The PDK used here is IHP SG13G2 with a modified .lib file: the timing, capacitance and power values were changed, while the .lef, .gds and wire RC files are unchanged. All results below are for the modified .lib, and differ from what the original PDK gives.

==> config.mk <==
export PLATFORM = ihp-sg13g2
export DESIGN_NAME = hstx_lane_ctrl
export DESIGN_NICKNAME = d
export VERILOG_FILES = /design/src/rtl/hstx_lane_ctrl.sv
export SDC_FILE = /design/constraint.sdc
export NUM_CORES = 1
export LEC_CHECK = 0
export BUFFER_PORTS_ARGS = -buffer_cell sg13g2_buf_1
export CAP_MARGIN = 40
export CORE_MARGIN = 20
export CORE_UTILIZATION = 35
export CTS_BUF_LIST = sg13g2_buf_4
export DETAILED_ROUTE_END_ITERATION = 8
export LIB_FILES = /design/modified/sg13g2_stdcell_typ_1p20V_25C.lib
export PLACE_DENSITY = 0.64
export SYNTH_ARGS = -nofsm -noshare
export SYNTH_HDL_FRONTEND = slang
export SYNTH_SLANG_ARGS = --single-unit
export TNS_END_PERCENT = 100
==> constraint.sdc <==
create_clock -name TxDDRClkHS -period 3.8 [get_ports TxDDRClkHS]
set_input_delay 0 -clock TxDDRClkHS [delete_from_list [all_inputs] [get_ports TxDDRClkHS]]
set_output_delay 0 -clock TxDDRClkHS [all_outputs]
set_load 0.02 [all_outputs]
==> src/rtl/hstx_lane_ctrl.sv <==
// Per-lane HS burst sequencer: walks the LP entry sequence, gates SOT/TxValid into hstx_fsm,
// paces the requester with one TxReadyHS per byte slot, then closes the burst back to Stop.
module hstx_lane_ctrl #(
    parameter int CNT_W       = 8,
    parameter int T_LPX       = 16,
    parameter int T_HS_PREP   = 12,
    parameter int HS_LEAD     = 23,
    parameter int BYTE_CYCLES = 8,
    parameter int T_HS_TRAIL  = 20,
    parameter int T_HS_EXIT   = 24
) (
    input  logic       TxDDRClkHS,
    input  logic       TxRst,
    input  logic       TxRequestHS,
    output logic       TxReadyHS,
    output logic       SOT,
    output logic       TxValid,
    output logic       HS_En,
    output logic       LP_En,
    output logic       LP_Dp,
    output logic       LP_Dn,
    output logic       Stopstate,
    output logic [2:0] CtrlState
);

    localparam int BC_W = (BYTE_CYCLES > 1) ? $clog2(BYTE_CYCLES) : 1;

    localparam logic [CNT_W-1:0] LPX_LOAD   = CNT_W'(T_LPX - 1);
    localparam logic [CNT_W-1:0] PREP_LOAD  = CNT_W'(T_HS_PREP - 1);
    localparam logic [CNT_W-1:0] LEAD_LOAD  = CNT_W'(HS_LEAD - 1);
    localparam logic [CNT_W-1:0] TRAIL_LOAD = CNT_W'(T_HS_TRAIL - 1);
    localparam logic [CNT_W-1:0] EXIT_LOAD  = CNT_W'(T_HS_EXIT - 1);
    localparam logic [BC_W-1:0]  BYTE_LAST  = BC_W'(BYTE_CYCLES - 1);

    typedef enum logic [2:0] {
        ST_STOP      = 3'd0,
        ST_LP_RQST   = 3'd1,
        ST_LP_BRIDGE = 3'd2,
        ST_HS_PREP   = 3'd3,
        ST_HS_GO     = 3'd4,
        ST_HS_DATA   = 3'd5,
        ST_HS_TRAIL  = 3'd6,
        ST_HS_EXIT   = 3'd7
    } state_t;

    state_t           state;
    state_t           state_next;
    logic [CNT_W-1:0] timer;
    logic [CNT_W-1:0] timer_next;
    logic [BC_W-1:0]  byte_cnt;
    logic [BC_W-1:0]  byte_cnt_next;
    logic             timer_done;
    logic             slot_end;

    assign timer_done = (timer == '0);
    assign slot_end   = (byte_cnt == BYTE_LAST);

    always_ff @(posedge TxDDRClkHS) begin
        if (TxRst) begin
            state    <= ST_STOP;
            timer    <= '0;
            byte_cnt <= '0;
        end else begin
            state    <= state_next;
            timer    <= timer_next;
            byte_cnt <= byte_cnt_next;
        end
    end

    // Each timed state loads length-1 on entry and exits on the cycle the timer reads zero.
    always_comb begin
        state_next    = state;
        timer_next    = timer_done ? '0 : timer - CNT_W'(1);
        byte_cnt_next = '0;
        case (state)
            ST_STOP: begin
                if (TxRequestHS) begin
                    state_next = ST_LP_RQST;
                    timer_next = LPX_LOAD;
                end
            end
            ST_LP_RQST: begin
                if (timer_done) begin
                    state_next = ST_LP_BRIDGE;
                    timer_next = LPX_LOAD;
                end
            end
            ST_LP_BRIDGE: begin
                if (timer_done) begin
                    state_next = ST_HS_PREP;
                    timer_next = PREP_LOAD;
                end
            end
            ST_HS_PREP: begin
                if (timer_done) begin
                    state_next = ST_HS_GO;
                    timer_next = LEAD_LOAD;
                end
            end
            ST_HS_GO: begin
                if (timer_done) begin
                    if (TxRequestHS) begin
                        state_next = ST_HS_DATA;
                        timer_next = '0;
                    end else begin
                        state_next = ST_HS_TRAIL;
                        timer_next = TRAIL_LOAD;
                    end
                end
            end
            ST_HS_DATA: begin
                // The request is only looked at on the last cycle of a byte slot.
                byte_cnt_next = slot_end ? '0 : byte_cnt + BC_W'(1);
                if (slot_end && !TxRequestHS) begin
                    state_next = ST_HS_TRAIL;
                    timer_next = TRAIL_LOAD;
                end
            end
            ST_HS_TRAIL: begin
                if (timer_done) begin
                    state_next = ST_HS_EXIT;
                    timer_next = EXIT_LOAD;
                end
            end
            ST_HS_EXIT: begin
                if (timer_done) begin
                    state_next = ST_STOP;
                end
            end
            default: begin
                state_next = ST_STOP;
                timer_next = '0;
            end
        endcase
    end

    // Line levels decode purely from the registered state; LP levels are parked low while LP is off.
    always_comb begin
        LP_En     = 1'b0;
        LP_Dp     = 1'b0;
        LP_Dn     = 1'b0;
        HS_En     = 1'b0;
        SOT       = 1'b0;
        TxValid   = 1'b0;
        Stopstate = 1'b0;
        case (state)
            ST_STOP: begin
                LP_En     = 1'b1;
                LP_Dp     = 1'b1;
                LP_Dn     = 1'b1;
                Stopstate = 1'b1;
            end
            ST_LP_RQST: begin
                LP_En = 1'b1;
                LP_Dn = 1'b1;
            end
            ST_LP_BRIDGE: begin
                LP_En = 1'b1;
            end
            ST_HS_PREP: begin
                LP_En = 1'b1;
                HS_En = 1'b1;
            end
            ST_HS_GO, ST_HS_DATA: begin
                HS_En   = 1'b1;
                SOT     = 1'b1;
                TxValid = 1'b1;
            end
            ST_HS_TRAIL: begin
                HS_En = 1'b1;
            end
            ST_HS_EXIT: begin
                LP_En = 1'b1;
                LP_Dp = 1'b1;
                LP_Dn = 1'b1;
            end
            default: begin
                LP_En     = 1'b1;
                LP_Dp     = 1'b1;
                LP_Dn     = 1'b1;
                Stopstate = 1'b1;
            end
        endcase
    end

    assign TxReadyHS = (state == ST_HS_DATA) && slot_end && TxRequestHS;
    assign CtrlState = state;

endmodule

==> ihp-sg13g2_excerpts/config.mk <==
# Excerpt of ihp-sg13g2/config.mk
# The design's config.mk overrides what is set with ?=.
export DONT_USE_CELLS += \
sg13g2_lgcp_1 \
sg13g2_sighold \
sg13g2_slgcp_1 \
sg13g2_dfrbp_2
export CORE_MARGIN ?= 17.5
export PLACE_DENSITY ?= 0.65
export MIN_ROUTING_LAYER    ?= Metal2
export MAX_ROUTING_LAYER    ?= Metal5
==> ihp-sg13g2_excerpts/tech.lef <==
# Excerpt of ihp-sg13g2/lef/sg13g2_tech.lef
LAYER Metal2
  TYPE ROUTING ;
  DIRECTION VERTICAL ;
  PITCH 0.48 ;
  WIDTH 0.20 ;
END Metal2
LAYER Metal3
  TYPE ROUTING ;
  DIRECTION HORIZONTAL ;
  PITCH 0.42 ;
  WIDTH 0.20 ;
END Metal3
LAYER Metal4
  TYPE ROUTING ;
  DIRECTION VERTICAL ;
  PITCH 0.48 ;
  WIDTH 0.20 ;
END Metal4
LAYER Metal5
  TYPE ROUTING ;
  DIRECTION HORIZONTAL ;
  PITCH 0.42 ;
  WIDTH 0.20 ;
END Metal5
# Excerpt of ihp-sg13g2/lef/sg13g2_stdcell.lef
SITE CoreSite
  CLASS CORE ;
  SIZE 0.48 BY 3.78 ;
END CoreSite
==> ihp-sg13g2_excerpts/setRC.tcl <==
# Excerpt of ihp-sg13g2/setRC.tcl
# Resistance in kohm and capacitance in pF, per um of wire. Final timing uses extracted values instead.
set_layer_rc -layer Metal2 -resistance 2.53519E-03 -capacitance 1.69121E-04
set_layer_rc -layer Metal3 -resistance 1.54329E-03 -capacitance 1.82832E-04
set_layer_rc -layer Metal4 -resistance 6.31424E-04 -capacitance 1.66454E-04
set_layer_rc -layer Metal5 -resistance 6.84051E-04 -capacitance 8.57431E-05
set_wire_rc -signal -resistance 2.07259E-03 -capacitance 1.73072E-04
set_wire_rc -clock -resistance 2.48603E-03 -capacitance 1.44812E-04
==> ihp-sg13g2_excerpts/modified/cells.lib <==
/* modified .lib (not the original values) */
/* Excerpt of the modified library that the flow read. Cells: for some kinds of gate, the type with
   the most instances after synthesis of the first run. Some cells of the worst setup path after
   layout of the first run are included. Delay tables are given for some arcs of that path, cut to
   the rows and columns near its slews and loads. Of an arc's conditions, only those that set its
   delay on the path are kept. The other tables are samples, cut to their first index points.
   Everything else is left out. */
/* /design/modified/sg13g2_stdcell_typ_1p20V_25C.lib (modified) */
library (sg13g2_stdcell_typ_1p20V_25C) {
  delay_model : table_lookup;
  capacitive_load_unit (1,pf);
  leakage_power_unit : "1pW";
  time_unit : "1ns";
  voltage_unit : "1V";
  input_threshold_pct_fall : 50;
  input_threshold_pct_rise : 50;
  nom_voltage : 1.2;
  output_threshold_pct_fall : 50;
  output_threshold_pct_rise : 50;
  slew_lower_threshold_pct_fall : 20;
  slew_lower_threshold_pct_rise : 20;
  slew_upper_threshold_pct_fall : 80;
  slew_upper_threshold_pct_rise : 80;
  power_lut_template (POWER_7x7ds1) {
    variable_1 : input_transition_time;
    variable_2 : total_output_net_capacitance;
  }
  lu_table_template (TIMING_DELAY_7x7ds1) {
    variable_1 : input_net_transition;
    variable_2 : total_output_net_capacitance;
  }
  power_lut_template (passive_POWER_7x1ds1) {
    variable_1 : input_transition_time;
  }
  cell (sg13g2_a21o_1) {
    area : 12.7008;
    pin (X) {
      direction : "output";
      function : "((A1*A2)+B1)";
      max_capacitance : 0.3;
      timing () {
        related_pin : "B1";
        timing_sense : positive_unate;
        timing_type : combinational;
        when : "(A1 * !A2)";
        cell_fall (TIMING_DELAY_7x7ds1) {
          index_1 ("0.174, 0.3294, 0.6408");
          index_2 ("0.001, 0.0234");
          values ( \
            "0.257238, 0.374285", \
            "0.318187, 0.439349", \
            "0.402787, 0.534083" \
          );
        }
      }
    }
    pin (A1) {
      direction : "input";
      capacitance : 0.00250017;
    }
    pin (A2) {
      direction : "input";
      capacitance : 0.00258275;
    }
    pin (B1) {
      direction : "input";
      capacitance : 0.0024211;
    }
  }
  cell (sg13g2_a21oi_1) {
    area : 9.072;
    cell_leakage_power : 56.0937;
    pin (Y) {
      direction : "output";
      function : "!((A1*A2)+B1)";
      max_capacitance : 0.3;
    }
    pin (A1) {
      direction : "input";
      capacitance : 0.00277281;
    }
    pin (A2) {
      direction : "input";
      capacitance : 0.00280553;
    }
    pin (B1) {
      direction : "input";
      capacitance : 0.00264803;
    }
  }
  cell (sg13g2_a21oi_2) {
    area : 14.5152;
    pin (Y) {
      direction : "output";
      function : "!((A1*A2)+B1)";
      max_capacitance : 0.6;
      timing () {
        related_pin : "A2";
        timing_sense : negative_unate;
        timing_type : combinational;
        cell_rise (TIMING_DELAY_7x7ds1) {
          index_1 ("0.0186, 0.0966, 0.174");
          index_2 ("0.001, 0.0468, 0.078");
          values ( \
            "0.0897519, 0.326872, 0.485853", \
            "0.138246, 0.385187, 0.544391", \
            "0.166382, 0.434176, 0.595008" \
          );
        }
      }
    }
    pin (A1) {
      direction : "input";
      capacitance : 0.005348;
    }
    pin (A2) {
      direction : "input";
      capacitance : 0.00559386;
    }
    pin (B1) {
      direction : "input";
      capacitance : 0.0051889;
    }
  }
  cell (sg13g2_and2_1) {
    area : 9.072;
    cell_leakage_power : 112.84;
    pin (X) {
      direction : "output";
      function : "(A*B)";
      max_capacitance : 0.3;
      timing () {
        related_pin : "A";
        timing_sense : positive_unate;
        timing_type : combinational;
        cell_rise (TIMING_DELAY_7x7ds1) {
          index_1 ("0.0186, 0.0966");
          index_2 ("0.001, 0.0234");
          values ( \
            "0.0682864, 0.139134", \
            "0.101442, 0.173292" \
          );
        }
      }
    }
    pin (A) {
      direction : "input";
      capacitance : 0.00333075;
    }
    pin (B) {
      direction : "input";
      capacitance : 0.00332232;
    }
  }
  cell (sg13g2_buf_1) {
    area : 7.2576;
    cell_leakage_power : 59.5712;
    pin (X) {
      direction : "output";
      function : "A";
      max_capacitance : 0.3;
      timing () {
        related_pin : "A";
        timing_sense : positive_unate;
        timing_type : combinational;
        cell_rise (TIMING_DELAY_7x7ds1) {
          index_1 ("0.174, 0.3294, 0.6408");
          index_2 ("0.039, 0.0648");
          values ( \
            "0.353666, 0.47236", \
            "0.406207, 0.524365", \
            "0.481993, 0.600001" \
          );
        }
      }
    }
    pin (A) {
      direction : "input";
      capacitance : 0.00305558;
    }
  }
  cell (sg13g2_dfrbpq_1) {
    area : 48.9888;
    cell_leakage_power : 270.573;
    pin (Q) {
      direction : "output";
      function : "IQ";
      max_capacitance : 0.3;
      timing () {
        related_pin : "CLK";
        timing_sense : non_unate;
        timing_type : rising_edge;
        cell_rise (TIMING_DELAY_7x7ds1) {
          index_1 ("0.0186, 0.0966");
          index_2 ("0.0234, 0.039");
          values ( \
            "0.396585, 0.474121", \
            "0.464867, 0.54261" \
          );
        }
      }
    }
    pin (CLK) {
      direction : "input";
      capacitance : 0.00384986;
      internal_power () {
        rise_power (passive_POWER_7x1ds1) {
          index_1 ("0.0186, 0.0966");
          values ( \
            "0.00629668, 0.00607648" \
          );
        }
      }
    }
    pin (D) {
      direction : "input";
      capacitance : 0.00197327;
    }
    pin (RESET_B) {
      direction : "input";
      capacitance : 0.00707046;
    }
    ff (IQ,IQN) {
      clear : "RESET_B'";
      clocked_on : "CLK";
      next_state : "D";
    }
  }
  cell (sg13g2_inv_1) {
    area : 5.4432;
    cell_leakage_power : 52.2927;
    pin (Y) {
      direction : "output";
      function : "!(A)";
      max_capacitance : 0.3;
      timing () {
        related_pin : "A";
        timing_sense : negative_unate;
        timing_type : combinational;
        cell_rise (TIMING_DELAY_7x7ds1) {
          index_1 ("0.0186, 0.0966, 0.174");
          index_2 ("0.001, 0.0234, 0.039");
          values ( \
            "0.0312583, 0.129043, 0.194768", \
            "0.0605468, 0.193616, 0.26196", \
            "0.0751781, 0.244766, 0.32108" \
          );
        }
      }
    }
    pin (A) {
      direction : "input";
      capacitance : 0.00318287;
    }
  }
  cell (sg13g2_mux2_2) {
    area : 19.9584;
    cell_leakage_power : 250.527;
    pin (X) {
      direction : "output";
      function : "(!S*A0)+(S*A1)";
      max_capacitance : 0.6;
      timing () {
        related_pin : "A0";
        timing_sense : positive_unate;
        timing_type : combinational;
        cell_rise (TIMING_DELAY_7x7ds1) {
          index_1 ("0.0186, 0.0966, 0.174");
          index_2 ("0.001, 0.0468");
          values ( \
            "0.127816, 0.238222", \
            "0.181318, 0.29236", \
            "0.220187, 0.333559" \
          );
        }
      }
    }
    pin (A0) {
      direction : "input";
      capacitance : 0.00371459;
    }
    pin (A1) {
      direction : "input";
      capacitance : 0.00385286;
    }
    pin (S) {
      direction : "input";
      capacitance : 0.00675652;
    }
  }
  cell (sg13g2_nand2_1) {
    area : 7.2576;
    cell_leakage_power : 36.5605;
    pin (Y) {
      direction : "output";
      function : "!(A*B)";
      max_capacitance : 0.3;
    }
    pin (A) {
      direction : "input";
      capacitance : 0.00406916;
    }
    pin (B) {
      direction : "input";
      capacitance : 0.00419915;
    }
  }
  cell (sg13g2_nand2b_1) {
    area : 9.072;
    pin (Y) {
      direction : "output";
      function : "!(!A_N*B)";
      max_capacitance : 0.3;
      timing () {
        related_pin : "B";
        timing_sense : negative_unate;
        timing_type : combinational;
        cell_fall (TIMING_DELAY_7x7ds1) {
          index_1 ("0.0966, 0.174, 0.3294");
          index_2 ("0.001, 0.0234");
          values ( \
            "0.106434, 0.292261", \
            "0.131241, 0.345966", \
            "0.163573, 0.4346" \
          );
        }
      }
    }
    pin (A_N) {
      direction : "input";
      capacitance : 0.00316147;
    }
    pin (B) {
      direction : "input";
      capacitance : 0.00426577;
    }
  }
  cell (sg13g2_nor2_1) {
    area : 7.2576;
    cell_leakage_power : 52.2418;
    pin (Y) {
      direction : "output";
      function : "!(A+B)";
      max_capacitance : 0.3;
    }
    pin (A) {
      direction : "input";
      capacitance : 0.00291905;
    }
    pin (B) {
      direction : "input";
      capacitance : 0.0028023;
    }
  }
  cell (sg13g2_nor3_2) {
    area : 16.3296;
    pin (Y) {
      direction : "output";
      function : "!(A+B+C)";
      max_capacitance : 0.6;
      timing () {
        related_pin : "C";
        timing_sense : negative_unate;
        timing_type : combinational;
        cell_rise (TIMING_DELAY_7x7ds1) {
          index_1 ("0.174, 0.3294");
          index_2 ("0.001, 0.0468");
          values ( \
            "0.0988735, 0.369869", \
            "0.121998, 0.439913" \
          );
        }
      }
    }
    pin (A) {
      direction : "input";
      capacitance : 0.0055293;
    }
    pin (B) {
      direction : "input";
      capacitance : 0.00552173;
    }
    pin (C) {
      direction : "input";
      capacitance : 0.00534898;
    }
  }
  cell (sg13g2_o21ai_1) {
    area : 9.072;
    cell_leakage_power : 106.378;
    pin (Y) {
      direction : "output";
      function : "!((A1+A2)*B1)";
      max_capacitance : 0.3;
      timing () {
        related_pin : "A1";
        timing_sense : negative_unate;
        timing_type : combinational;
        cell_rise (TIMING_DELAY_7x7ds1) {
          index_1 ("0.0186, 0.0966, 0.174");
          index_2 ("0.001, 0.0234, 0.039");
          values ( \
            "0.0929097, 0.310842, 0.460068", \
            "0.132534, 0.355884, 0.505504", \
            "0.158299, 0.394433, 0.544601" \
          );
        }
      }
      internal_power () {
        related_pin : "B1";
        rise_power (POWER_7x7ds1) {
          index_1 ("0.0186, 0.0966");
          index_2 ("0.001, 0.0234");
          values ( \
            "0.00138091, 0.00179967", \
            "0.00125586, 0.00160722" \
          );
        }
      }
    }
    pin (A1) {
      direction : "input";
      capacitance : 0.00374242;
    }
    pin (A2) {
      direction : "input";
      capacitance : 0.00370807;
    }
    pin (B1) {
      direction : "input";
      capacitance : 0.00356269;
    }
  }
  cell (sg13g2_or2_1) {
    area : 9.072;
    cell_leakage_power : 76.9797;
    pin (X) {
      direction : "output";
      function : "(A+B)";
      max_capacitance : 0.3;
      timing () {
        related_pin : "A";
        timing_sense : positive_unate;
        timing_type : combinational;
        cell_rise (TIMING_DELAY_7x7ds1) {
          index_1 ("0.0186, 0.0966, 0.174");
          index_2 ("0.001, 0.0234");
          values ( \
            "0.100333, 0.217767", \
            "0.166484, 0.28485", \
            "0.209145, 0.329058" \
          );
        }
      }
    }
    pin (A) {
      direction : "input";
      capacitance : 0.00264156;
    }
    pin (B) {
      direction : "input";
      capacitance : 0.00245792;
    }
  }
  cell (sg13g2_tiehi) {
    area : 7.2576;
    cell_leakage_power : 35.4203;
    pin (L_HI) {
      direction : "output";
      function : "1";
    }
  }
  cell (sg13g2_xnor2_1) {
    area : 14.5152;
    cell_leakage_power : 114.913;
    pin (Y) {
      direction : "output";
      function : "!(A^B)";
      max_capacitance : 0.3;
      timing () {
        related_pin : "A";
        timing_sense : non_unate;
        timing_type : combinational;
        cell_rise (TIMING_DELAY_7x7ds1) {
          index_1 ("0.0186, 0.0966, 0.174");
          index_2 ("0.001, 0.0234, 0.039");
          values ( \
            "0.056028, 0.192007, 0.284637", \
            "0.0843959, 0.22514, 0.318145", \
            "0.102019, 0.253758, 0.347566" \
          );
        }
      }
      internal_power () {
        related_pin : "B";
        rise_power (POWER_7x7ds1) {
          index_1 ("0.0186, 0.0966");
          index_2 ("0.001, 0.0234");
          values ( \
            "0.00548872, 0.0054659", \
            "0.00525605, 0.00536483" \
          );
        }
      }
    }
    pin (A) {
      direction : "input";
      capacitance : 0.00635262;
    }
    pin (B) {
      direction : "input";
      capacitance : 0.00574979;
    }
  }
}
The following results are with the modified .lib, not the original.
# After elaboration in Yosys (flattened, before gate mapping)
# Index checks and enable logic that the tools add are counted.
# totals
elab_cells,61
in_bits,3
register_bits,14
output_inout_bits,11
# op_classes
mux,26
n_reduce_logical,13
bitwise_logic,1
n_eq_ne,16
addsub,2
# ops
op,n
two-way mux 8 bit,8
case mux 8 bit (7 select lines),1
two-way mux 3 bit,8
case mux 3 bit (8 select lines),1
"!= test 2 bit, second input constant",8
"== test 3 bit, second input constant",5
logical NOT 8 bit,1
AND reduction 8 bit,1
"subtractor 8 x 1 -> 8 bit, second input constant",1
"== test 3 x 2 -> 1 bit, second input constant",2
two-way mux 1 bit,6
OR reduction 3 bit,2
two-way mux 5 bit,1
OR reduction 5 bit,1
OR reduction 2 bit,2
OR reduction 4 bit,1
"adder 3 x 1 -> 3 bit, second input constant",1
"== test 3 x 1 -> 1 bit, second input constant",1
logical AND 1 bit,3
logical NOT 3 bit,1
two-way mux 2 bit,1
logical NOT 1 bit,1
inverter 1 bit,1

# Longest topological paths before layout
# Gate-level depths: netlist of the first run.
# depth
depth_word,4
ltp_mapped,6
depth_no_buf,5

# Worst setup path before layout of the first run
# No wires, ideal clock.
# synth_path
path_type,flip-flop to flip-flop
start,"reg state[1], in the netlist CtrlState[1]"
end,"reg state[1], in the netlist CtrlState[1]"
stages_incl_launch_ff,6
synth_period_minus_slack_ns,2.041
setup_time_ns,0.249
required_time_ns,3.551
n_path_buf,1
arrival_ns,1.792
path_slack_ns,1.759
cell_sequence,dfrbpq_1 buf_16 nor3_2 a221oi_1 a21o_1 a21oi_2
# synth_via
elab_chain_len,3
word_cells_on_any_way,18
cone_classes,15 x eq/ne; 1 x mux; 2 x reduce/logical
# synth_rtl
element,line_no,text
start: declaration,46,state_t state;
start signal: assignment,64,state <= state_next;
== test 3 bit (tied with other cells),75,case (state)
!= test 2 bit (no source line),--,
AND reduction 8 bit (no source line),--,
# Several ways; a longest one is shown, not always the timed one.
# A chain may end at the register's enable or synchronous reset.

# Final worst setup path of the first run
# layout_path
start,"reg state[2], in the netlist CtrlState[2]"
end,"reg state[1], in the netlist CtrlState[1]"
# Same word-level chain as after synthesis.

# The excerpt's cells in the synthesized netlist of the first run
# synth_cell_usage
lib_cell,n,area_um2
dfrbpq_1,14,685.8
nor2_1,12,87.1
o21ai_1,10,90.7
nand2_1,9,65.3
xnor2_1,7,101.6
a21oi_1,7,63.5
nand2b_1,5,45.4
inv_1,4,21.8
nor3_2,3,49.0
or2_1,2,18.1
buf_1,2,14.5
mux2_2,1,20.0
a21oi_2,1,14.5
a21o_1,1,12.7
and2_1,1,9.1
tiehi,1,7.3
types not in the excerpt (13),24,342.9
total,104,1649.3

# Cell delays on the worst setup path of the routed design of the first run
# Loads are pin plus wire capacitance. Wire resistance can move a delay away from a plain table lookup.
# layout_path_start
path_type,flip-flop to flip-flop
launch_clock_arrival_ns,0.3202
# layout_path_arcs
lib_cell,arc,edge_in_out,input_wire_delay_ns,in_slew_ns,output_load_pF,arc_delay_ns,t_out_ns
dfrbpq_1,CLK -> Q,rise -> rise,0.0000,0.0928,0.0357,0.5225,0.8428
buf_1,A -> X,rise -> rise,0.0005,0.2684,0.0414,0.3961,1.2394
nand2b_1,B -> Y,rise -> fall,0.0008,0.2878,0.0212,0.3859,1.6261
nor3_2,C -> Y,fall -> rise,0.0003,0.3019,0.0140,0.2055,1.8319
a221oi_1,C1 -> Y,rise -> fall,0.0001,0.1820,0.0164,0.2303,2.0623
a21o_1,B1 -> X,fall -> fall,0.0002,0.2889,0.0065,0.3317,2.3942
a21oi_2,A2 -> Y,fall -> rise,0.0000,0.0758,0.0034,0.1379,2.5322
# layout_capture
arrival_ns,2.5322
required_time_ns,3.8912
path_slack_ns,1.3590

The following results are with the modified .lib, not the original.
==> run summary, run 1 <==
GR Overflow Total = 0
Required time of the critical path = 3.89 ns
Multi-input logic area = 851.0 sq um
Ports = 14
Dpl ws = 1.429 ns
Clk Latency, worst-skew pair = 0.32 ns
Pin count of the biggest net entering global routing = 9
DR vias = 762
VDD IR max = 2036 uV
Layout area overhead = 10.78%
Period utilization = 0.6424
CTS Hold Bufs = 0
DR iter-0 viols = 52
Post-DRT Antenna Nets = 0
Drt pass-1 iters = 4
DIE AREA = 11800 sq um
Max-fanout violation count = 0
Core Box Area = 4380 sq um
Unrepaired setup endpoints after global routing = no
Die H = 108.6 um
First-pass GRT wire length = 4.485 mm
Post-synth top area share = 0.4158
Buffers on Ports = 13
Area leader, netlist = dfrbpq_1
Ant diodes = 0
Cells after synthesis = 104
Crit path buffers/inverters = 1
Worst clock skew = 0.002386 ns
# Taps = 0
# setup viols final = 0
# clock sinks = 14
NetSw = 0.1278 mW
Power, Total = 0.3043 mW
Cell Area, Synth = 1649 sq um
Worst min-delay path class = primary input to register
Critical path, cell by cell = buf_1 > nand2b_1 > nor3_2 > a221oi_1 > a21o_1 > a21oi_2
Vias per std cell = 5.729
Avg WL per Cell = 21.00 um
Fin util = 0.4172
Critical path's slowest cell = dfrbpq_1
CP Class = register to register
Crit-path max cell delay = 0.52 ns
Setup WS post-layout = 1.359 ns
H-tree levels = 1
CTS tree = built
Post-synth cell types = 29
Pwr Density = 166.6 nW/um^2
Share of cells above drive strength 1 = 0.08271
Worst slew pin tran = 0.4766 ns
Clock-pin transition on the worst setup and hold timing paths = 0.10 ns
Final Net Count = 138
Total CTS buffers = 3
P_int = 0.1764 mW
CP top delay family = compound AO/OA/AOI/OAI gates
Synth Flop Type = dfrbpq_1
Pleak = 97.99 nW
Root buf cell = buf_4
Critical path capture point type = register
Worst-case clock buffer depth = 2
Post-route minimum period = 2.441 ns
Setup TNS = 0 ns
Max Cap Violations = 0
Clk pwr share = 0.178
Rows = 17
Startpoint Class = register
Initial Utilization = 0.3766
Drt drc = 0
Antenna violations before repair = 0
WHS = 0.06414 ns
Gates resized, CTS repair = 0
Final WL = 2.793 mm
Seq pwr share = 0.465
Seq cells post-synth = 14
Status = finished clean
Avg Synthesized Cell Area = 15.86 sq um
CP arrival = 2.53 ns
Gr usage total = 0.03324
Achievable frequency = 409.7 MHz
Most numerous cell in the Yosys netlist = dfrbpq_1
Placed wire-length estimate = 2.265 mm
Final Hold Viols = 0
Post-CTS setup buffers = 0
Switching Fraction = 0.4200
Slew Limit Fails = 0
YS warnings = 1
Relative slew slack = 0.8099
Sequential area share after synthesis = 0.4158
Vias in the first global route = 756
Die width = 108.6 um
Top cells by area, synth = dfrbpq_1 42%, xnor2_1 6.2%, o21ai_1 5.5%, nor2_1 5.3%, nand2_1 4.0%
CP max FO = 8
Register area = 685.8 sq um
Final GP Congestion = 0.4873
Logic pwr share = 0.358
Top cells by count, synth = 14 x dfrbpq_1, 12 x nor2_1, 10 x o21ai_1
Filler cells = 291
==> power by group through the flow <==
stage	clock network [mW]	registers [mW]	logic, mW
final	0.0541	0.141	0.109
after global routing	0.0621	0.143	0.122
after CTS	0.0578	0.141	0.109
after detailed placement	0	0.144	0.108
after global placement	0	0.144	0.108
after floorplan	0	0.144	0.0875
==> stage by stage <==
stage,std cells,area [sq um]
4_1_cts,133,1827
3_5_place_dp,130,1784
5_1_grt,133,1827
3_3_place_gp,130,1784
6_report,133,1827
2_1_floorplan,117,1744
==> registers in the layout (all words and copies together) (netlist names) <==
name / count
timer: 8
CtrlState: 3
byte_cnt: 3
==> metal layers <==
| metal | global-route usage | routed length, um | up-vias |
|---|---|---|---|
| Metal1 | - | - | 413 |
| Metal2 | 0.09051 | 1600 | 341 |
| Metal3 | 0.04809 | 1153 | 8 |
| Metal4 | 0 | 39 | 0 |
| Metal5 | 0 | 0 | - |
==> cells by family (layout without fill, tap and decap cells) <==
logic type	count (synthesis)	in the layout	synth area share
buf+inv	8	24	0.06381
simple gates	48	48	0.2772
mux	2	2	0.02310
flops	14	14	0.4158
xor+xnor	8	8	0.07041
other cells	1	14	0.004400
compound gates	23	23	0.1452
==> worst paths after layout <==
kind                start            to  slack [ns]  cells after the start
min reg2reg   byte_cnt[0]   byte_cnt[0]        0.55                      1
min                 TxRst      timer[4]        0.06                      2
max          CtrlState[2]  CtrlState[1]        1.36                      6
max reg2reg  CtrlState[2]  CtrlState[1]        1.36                      6
==> worst reg2reg max path, stage delays in order (launching register included) <==
cell	delay (ns)
dfrbpq_1	0.52
buf_1	0.40
nand2b_1	0.39
nor3_2	0.21
a221oi_1	0.23
a21o_1	0.33
a21oi_2	0.14
==> area by class of cell <==
class	count	area share
tie	14	0.05561
multi-input combinational	81	0.4657
sequential	14	0.3754
clock buffer	3	0.02383
inverter	4	0.01192
timing repair buffer	17	0.06753
==> layout by cell type (no fill, tap or decap) <==
| cell | synthesis | final |
|---|---|---|
| buf_4 | 0 | 3 |
| a21oi_1 | 7 | 7 |
| nand3b_1 | 1 | 1 |
| and2_1 | 1 | 1 |
| nand3_1 | 2 | 2 |
| a21oi_2 | 1 | 1 |
| nor2b_1 | 4 | 4 |
| or4_1 | 1 | 1 |
| buf_1 | 2 | 17 |
| or2_1 | 2 | 2 |
| nor4_2 | 2 | 2 |
| mux2_1 | 1 | 1 |
| mux2_2 | 1 | 1 |
| xor2_1 | 1 | 1 |
| nand2b_1 | 5 | 5 |
| nand2_2 | 1 | 1 |
| nand2_1 | 9 | 9 |
| nor4_1 | 1 | 1 |
| inv_1 | 4 | 4 |
| nor2_1 | 12 | 12 |
| a221oi_1 | 4 | 4 |
| a21o_1 | 1 | 1 |
| tiehi | 1 | 14 |
| nor3_2 | 3 | 3 |
| nor3_1 | 4 | 4 |
| o21ai_1 | 10 | 10 |
| dfrbpq_1 | 14 | 14 |
| xnor2_1 | 7 | 7 |
No activity file was read; power rests on OpenSTA's default activity.
==> run 2: changes to the inputs <==
clock period = 2.35 ns   (was 3.8 ns; I/O delays follow)
The following results are with the modified .lib, not the original.
==> run 2 against run 1 <==
Net effect:
- sequential share of layout area fell by 0.44 points
- first-iteration DRC count shrank 19%
- critical path depth is 2 lower
- power rose by 62%
- core utilization rose by 0.50 points
- non-clock buffer count up 3
- die area unchanged
- via count shrank 2.6%
- clock power rose by 63%
- worst setup slack lost 1.0 ns
- hold slack improved by 0.014 ns
- flip-flop and latch count unchanged
- largest cell class unchanged
==> run summary, run 2 (synthesized netlist as in run 1, its figures left out) <==
Filler cells = 283
GR Overflow Total = 0
CTS Hold Bufs = 0
Ant diodes = 0
Achievable frequency = 491.8 MHz
Pin count of the biggest net entering global routing = 9
Ports = 14
Setup TNS = 0 ns
Final GP Congestion = 0.4857
Worst slew pin tran = 0.4723 ns
Rows = 17
Die width = 108.6 um
Critical path's slowest cell = dfrbpq_1
CTS tree = built
Post-route minimum period = 2.033 ns
# Taps = 0
CP Class = register to primary output
Slew Limit Fails = 0
DIE AREA = 11800 sq um
Pwr Density = 266.1 nW/um^2
Final WL = 2.920 mm
Period utilization = 0.8653
Final Net Count = 141
Reg with most FFs = timer
Worst-case clock buffer depth = 2
Layout area overhead = 12.10%
Crit path buffers/inverters = 2
Clock-pin transition on the worst setup and hold timing paths = 0.10 ns
Die H = 108.6 um
Buffers on Ports = 13
Avg WL per Cell = 21.47 um
Unrepaired setup endpoints after global routing = no
DR vias = 742
Max-fanout violation count = 0
Critical path, cell by cell = buf_1 > nand2_1 > nand2_1 > buf_1
Post-DRT Antenna Nets = 0
Final Non-Filler Cells = 136
# clock sinks = 14
Startpoint Class = register
Commonest non-fill, non-tap cells in the layout = 20 x buf_1, 14 x dfrbpq_1, 14 x tiehi
CP top delay family = buffers and inverters
Placed wire-length estimate = 2.401 mm
Pleak = 98.41 nW
Relative slew slack = 0.8116
Cells after DPL = 133
Worst clock skew = 0.004199 ns
Antenna violations before repair = 0
Vias in the first global route = 781
Vias per std cell = 5.456
Root buf cell = buf_4
First-pass GRT wire length = 4.759 mm
# setup viols final = 0
Total CTS buffers = 3
H-tree levels = 1
Largest register FFs = 8
Core Box Area = 4380 sq um
Drt pass-1 iters = 4
Final Hold Viols = 0
Initial Utilization = 0.3766
Required time of the critical path = 2.35 ns
Worst min-delay path class = primary input to register
CP arrival = 2.03 ns
Status = finished clean
Gates resized, CTS repair = 0
Crit-path max cell delay = 0.53 ns
Drt drc = 0
Share of cells above drive strength 1 = 0.08088
Post-CTS setup buffers = 0
Critical path capture point type = primary output
CP max FO = 8
VDD IR max = 5953 uV
DR iter-0 viols = 42
Gr usage total = 0.03574
Clk Latency, worst-skew pair = 0.33 ns
Max Cap Violations = 0
Most common cell after layout, fill and taps aside = buf_1
==> run 2: cell count changes in the layout (fill, tap and decap cells not counted) <==
cell and change:
buf_1 +3
==> run 2: final timing paths <==
kind | startpoint | to | slack (ns) | cells past startpoint
worst min-delay path | TxRst | CtrlState[0] | 0.08 | 2
worst min register to register | byte_cnt[0] | byte_cnt[0] | 0.54 | 1
worst max-delay path | CtrlState[1] | LP_En | 0.32 | 4
worst max register to register | CtrlState[2] | CtrlState[0] | 0.33 | 5
==> run 2: area by class of cell <==
type | count | area (sq um) | area share
Multi-Input combinational cell | 81 | 851.0 | 0.4603
Sequential cell | 14 | 685.8 | 0.3710
Timing Repair Buffer | 20 | 145.2 | 0.07851
Tie cell | 14 | 101.6 | 0.05496
Clock buffer | 3 | 43.55 | 0.02355
Inverter | 4 | 21.77 | 0.01178
==> run 2: metrics by stage <==
| stage | util | power [mW] | cell area, sq um | hold WS [ns] | worst slack [ns] |
|---|---|---|---|---|---|
| 2_1_floorplan | - | 0.3749 | 1744 | 0.09163 | 0.3087 |
| 3_3_place_gp | 0.4122 | 0.4062 | 1805 | 0.4263 | 0.4516 |
| 3_5_place_dp | 0.4122 | 0.4088 | 1805 | 0.4456 | 0.3794 |
| 4_1_cts | 0.4221 | 0.4990 | 1849 | 0.06898 | 0.3015 |
| 5_1_grt | 0.4221 | 0.5276 | 1849 | 0.1019 | 0.1259 |
| 6_report | 0.4221 | 0.4919 | 1849 | 0.07844 | 0.3165 |
==> run 2: where the power goes <==
part	internal, mW	switching (mW)
clock network	0.0270	0.0610
registers	0.203	0.0263
logic	0.0565	0.118
==> run 2: metal layers <==
metal | track usage | up-vias | wire length (um)
Metal1 | - | 420 | -
Metal4 | 0 | 0 | 14
Metal2 | 0.09936 | 320 | 1770
Metal3 | 0.05018 | 2 | 1135
Metal5 | 0 | - | 0
==> run 3: changes to the inputs <==
==> constraint.sdc (replaced) <==
create_clock -name TxDDRClkHS -period 2.35 [get_ports TxDDRClkHS]
set_input_delay 0 -clock TxDDRClkHS [delete_from_list [all_inputs] [get_ports TxDDRClkHS]]
set_output_delay 0 -clock TxDDRClkHS [all_outputs]
set_load 0.1 [all_outputs]
The following results are with the modified .lib, not the original.
==> run 3 against run 2 <==
Net effect:
- sequential share of layout area down 0.25 points
- routed wire length down 2.2%
- worst setup slack better by 0.027 ns
- die area unchanged
- final area up 1.5%
- via count up 2.3%
- largest power group is now combinational cells
- power up 18%
- critical endpoint is now LP_Dn
- critical path type unchanged
- count of clock-buffer cells in the layout unchanged
- largest cell class unchanged
==> run summary, run 3 (synthesized netlist as in run 1, its figures left out) <==
Relative slew slack = 0.7219
Period utilization = 0.8538
Initial Utilization = 0.3766
Placed wire-length estimate = 2.277 mm
Pleak = 96.32 nW
Commonest non-fill, non-tap cells in the layout = 14 x tiehi, 12 x nor2_1, 12 x buf_1
CTS Hold Bufs = 0
GR Overflow Total = 0
Post-route minimum period = 2.006 ns
CP arrival = 2.01 ns
Dpl ws = 0.4313 ns
Pin count of the biggest net entering global routing = 9
Worst reg-to-reg setup slack = 0.36 ns
Achievable frequency = 498.4 MHz
VDD IR max = 1366 uV
Vias in the first global route = 775
First-pass GRT wire length = 4.572 mm
Avg WL per Cell = 21.15 um
Antenna violations before repair = 0
CP max FO = 8
Final Net Count = 139
Gr usage total = 0.03462
Drt pass-1 iters = 4
Vias per std cell = 5.622
Final GP Congestion = 0.5043
WHS = 0.04276 ns
Origin of the critical flop-to-flop path = CtrlState[2]
Filler cells = 291
DIE AREA = 11800 sq um
Core Box Area = 4380 sq um
Clock-pin transition on the worst setup and hold timing paths = 0.10 ns
Final Hold Viols = 0
Rows = 17
Status = finished clean
Crit-path max cell delay = 0.49 ns
Critical path capture point type = primary output
Max-fanout violation count = 0
R2R cell count = 5
Final WL = 2.855 mm
Setup TNS = 0 ns
CP Class = register to primary output
Unrepaired setup endpoints after global routing = no
Ant diodes = 0
H-tree levels = 1
Slew Limit Fails = 0
Worst slew pin tran = 0.6973 ns
Critical path's slowest cell = dfrbpq_2
Worst clock skew = 0.003543 ns
Ports = 14
Buffers on Ports = 13
Die width = 108.6 um
Clk Latency, worst-skew pair = 0.33 ns
Worst-case clock buffer depth = 2
# setup viols final = 0
Most common cell after layout, fill and taps aside = tiehi
Startpoint Class = register
Hold Path End = CtrlState[2]
Layout area overhead = 13.75%
Critical path, cell by cell = buf_1 > nand3_1 > nand2b_1 > buf_2
Share of cells above drive strength 1 = 0.1556
Die H = 108.6 um
R2R Path End = CtrlState[0]
Worst min-delay path class = primary input to register
Gates resized, CTS repair = 0
DR iter-0 viols = 55
Drt drc = 0
Total CTS buffers = 3
Post-DRT Antenna Nets = 0
# clock sinks = 14
Fin util = 0.4283
Worst Hold Depth = 2
Pwr Density = 310.5 nW/um^2
Hold path startpoint = TxRst
Post-CTS setup buffers = 0
CTS tree = built
Reg with most FFs = timer
Setup WS post-layout = 0.3436 ns
# Taps = 0
Largest register FFs = 8
Root buf cell = buf_4
Required time of the critical path = 2.35 ns
Max Cap Violations = 0
DR vias = 759
## run 3: report_power, final
part | total [mW] | internal (mW) | switching, mW
clock | 0.0922 | 0.0278 | 0.0644
sequential | 0.231 | 0.203 | 0.0276
combinational | 0.259 | 0.0605 | 0.199
total | 0.583 | 0.292 | 0.291
## run 3: per-stage QoR
step                total power [mW]  area (sq um)  cells
CTS                           0.5879          1876    135
floorplan                     0.4534          1753    117
global placement              0.4891          1827    131
global route                  0.6194          1876    135
finish                        0.5826          1876    135
detailed placement            0.4922          1827    131
## run 3: worst max path at each step
| stage | endpoint | slack [ns] | cells after the start | from |
|---|---|---|---|---|
| 3_5_place_dp | CtrlState[0] | 0.43 | 5 | CtrlState[2] |
| 5_1_grt | LP_Dn | 0.17 | 4 | CtrlState[1] |
| 6_report | LP_Dn | 0.34 | 4 | CtrlState[2] |
| 3_3_place_gp | CtrlState[1] | 0.50 | 5 | CtrlState[2] |
| 2_1_floorplan | CtrlState[1] | -0.54 | 5 | CtrlState[1] |
| 4_1_cts | LP_Dn | 0.33 | 4 | CtrlState[2] |
## run 3: layout make-up
type	instances	area, sq um	area share
Tie cell	14	101.6	0.05416
Inverter	4	21.77	0.01161
Clock buffer	3	43.55	0.02321
Clock inverter	1	5.443	0.002901
Sequential cell	14	691.3	0.3685
Timing Repair Buffer	18	157.9	0.08414
Multi-Input combinational cell	81	854.6	0.4555
## run 3: worst max-delay path, delay by kind of cell, from the launching register on
family	cells	cell delay (ns)
buf+inv	2	0.74
flops	1	0.49
simple gates	2	0.44
## run 3: routing by layer
layer,up-vias,wire length (um),part of all wire,GRT usage
Metal1,415,-,-,-
Metal2,332,1508,0.53,0.08648
Metal3,12,1301,0.46,0.05585
Metal4,0,45,0.016,0
Metal5,-,0,0,0
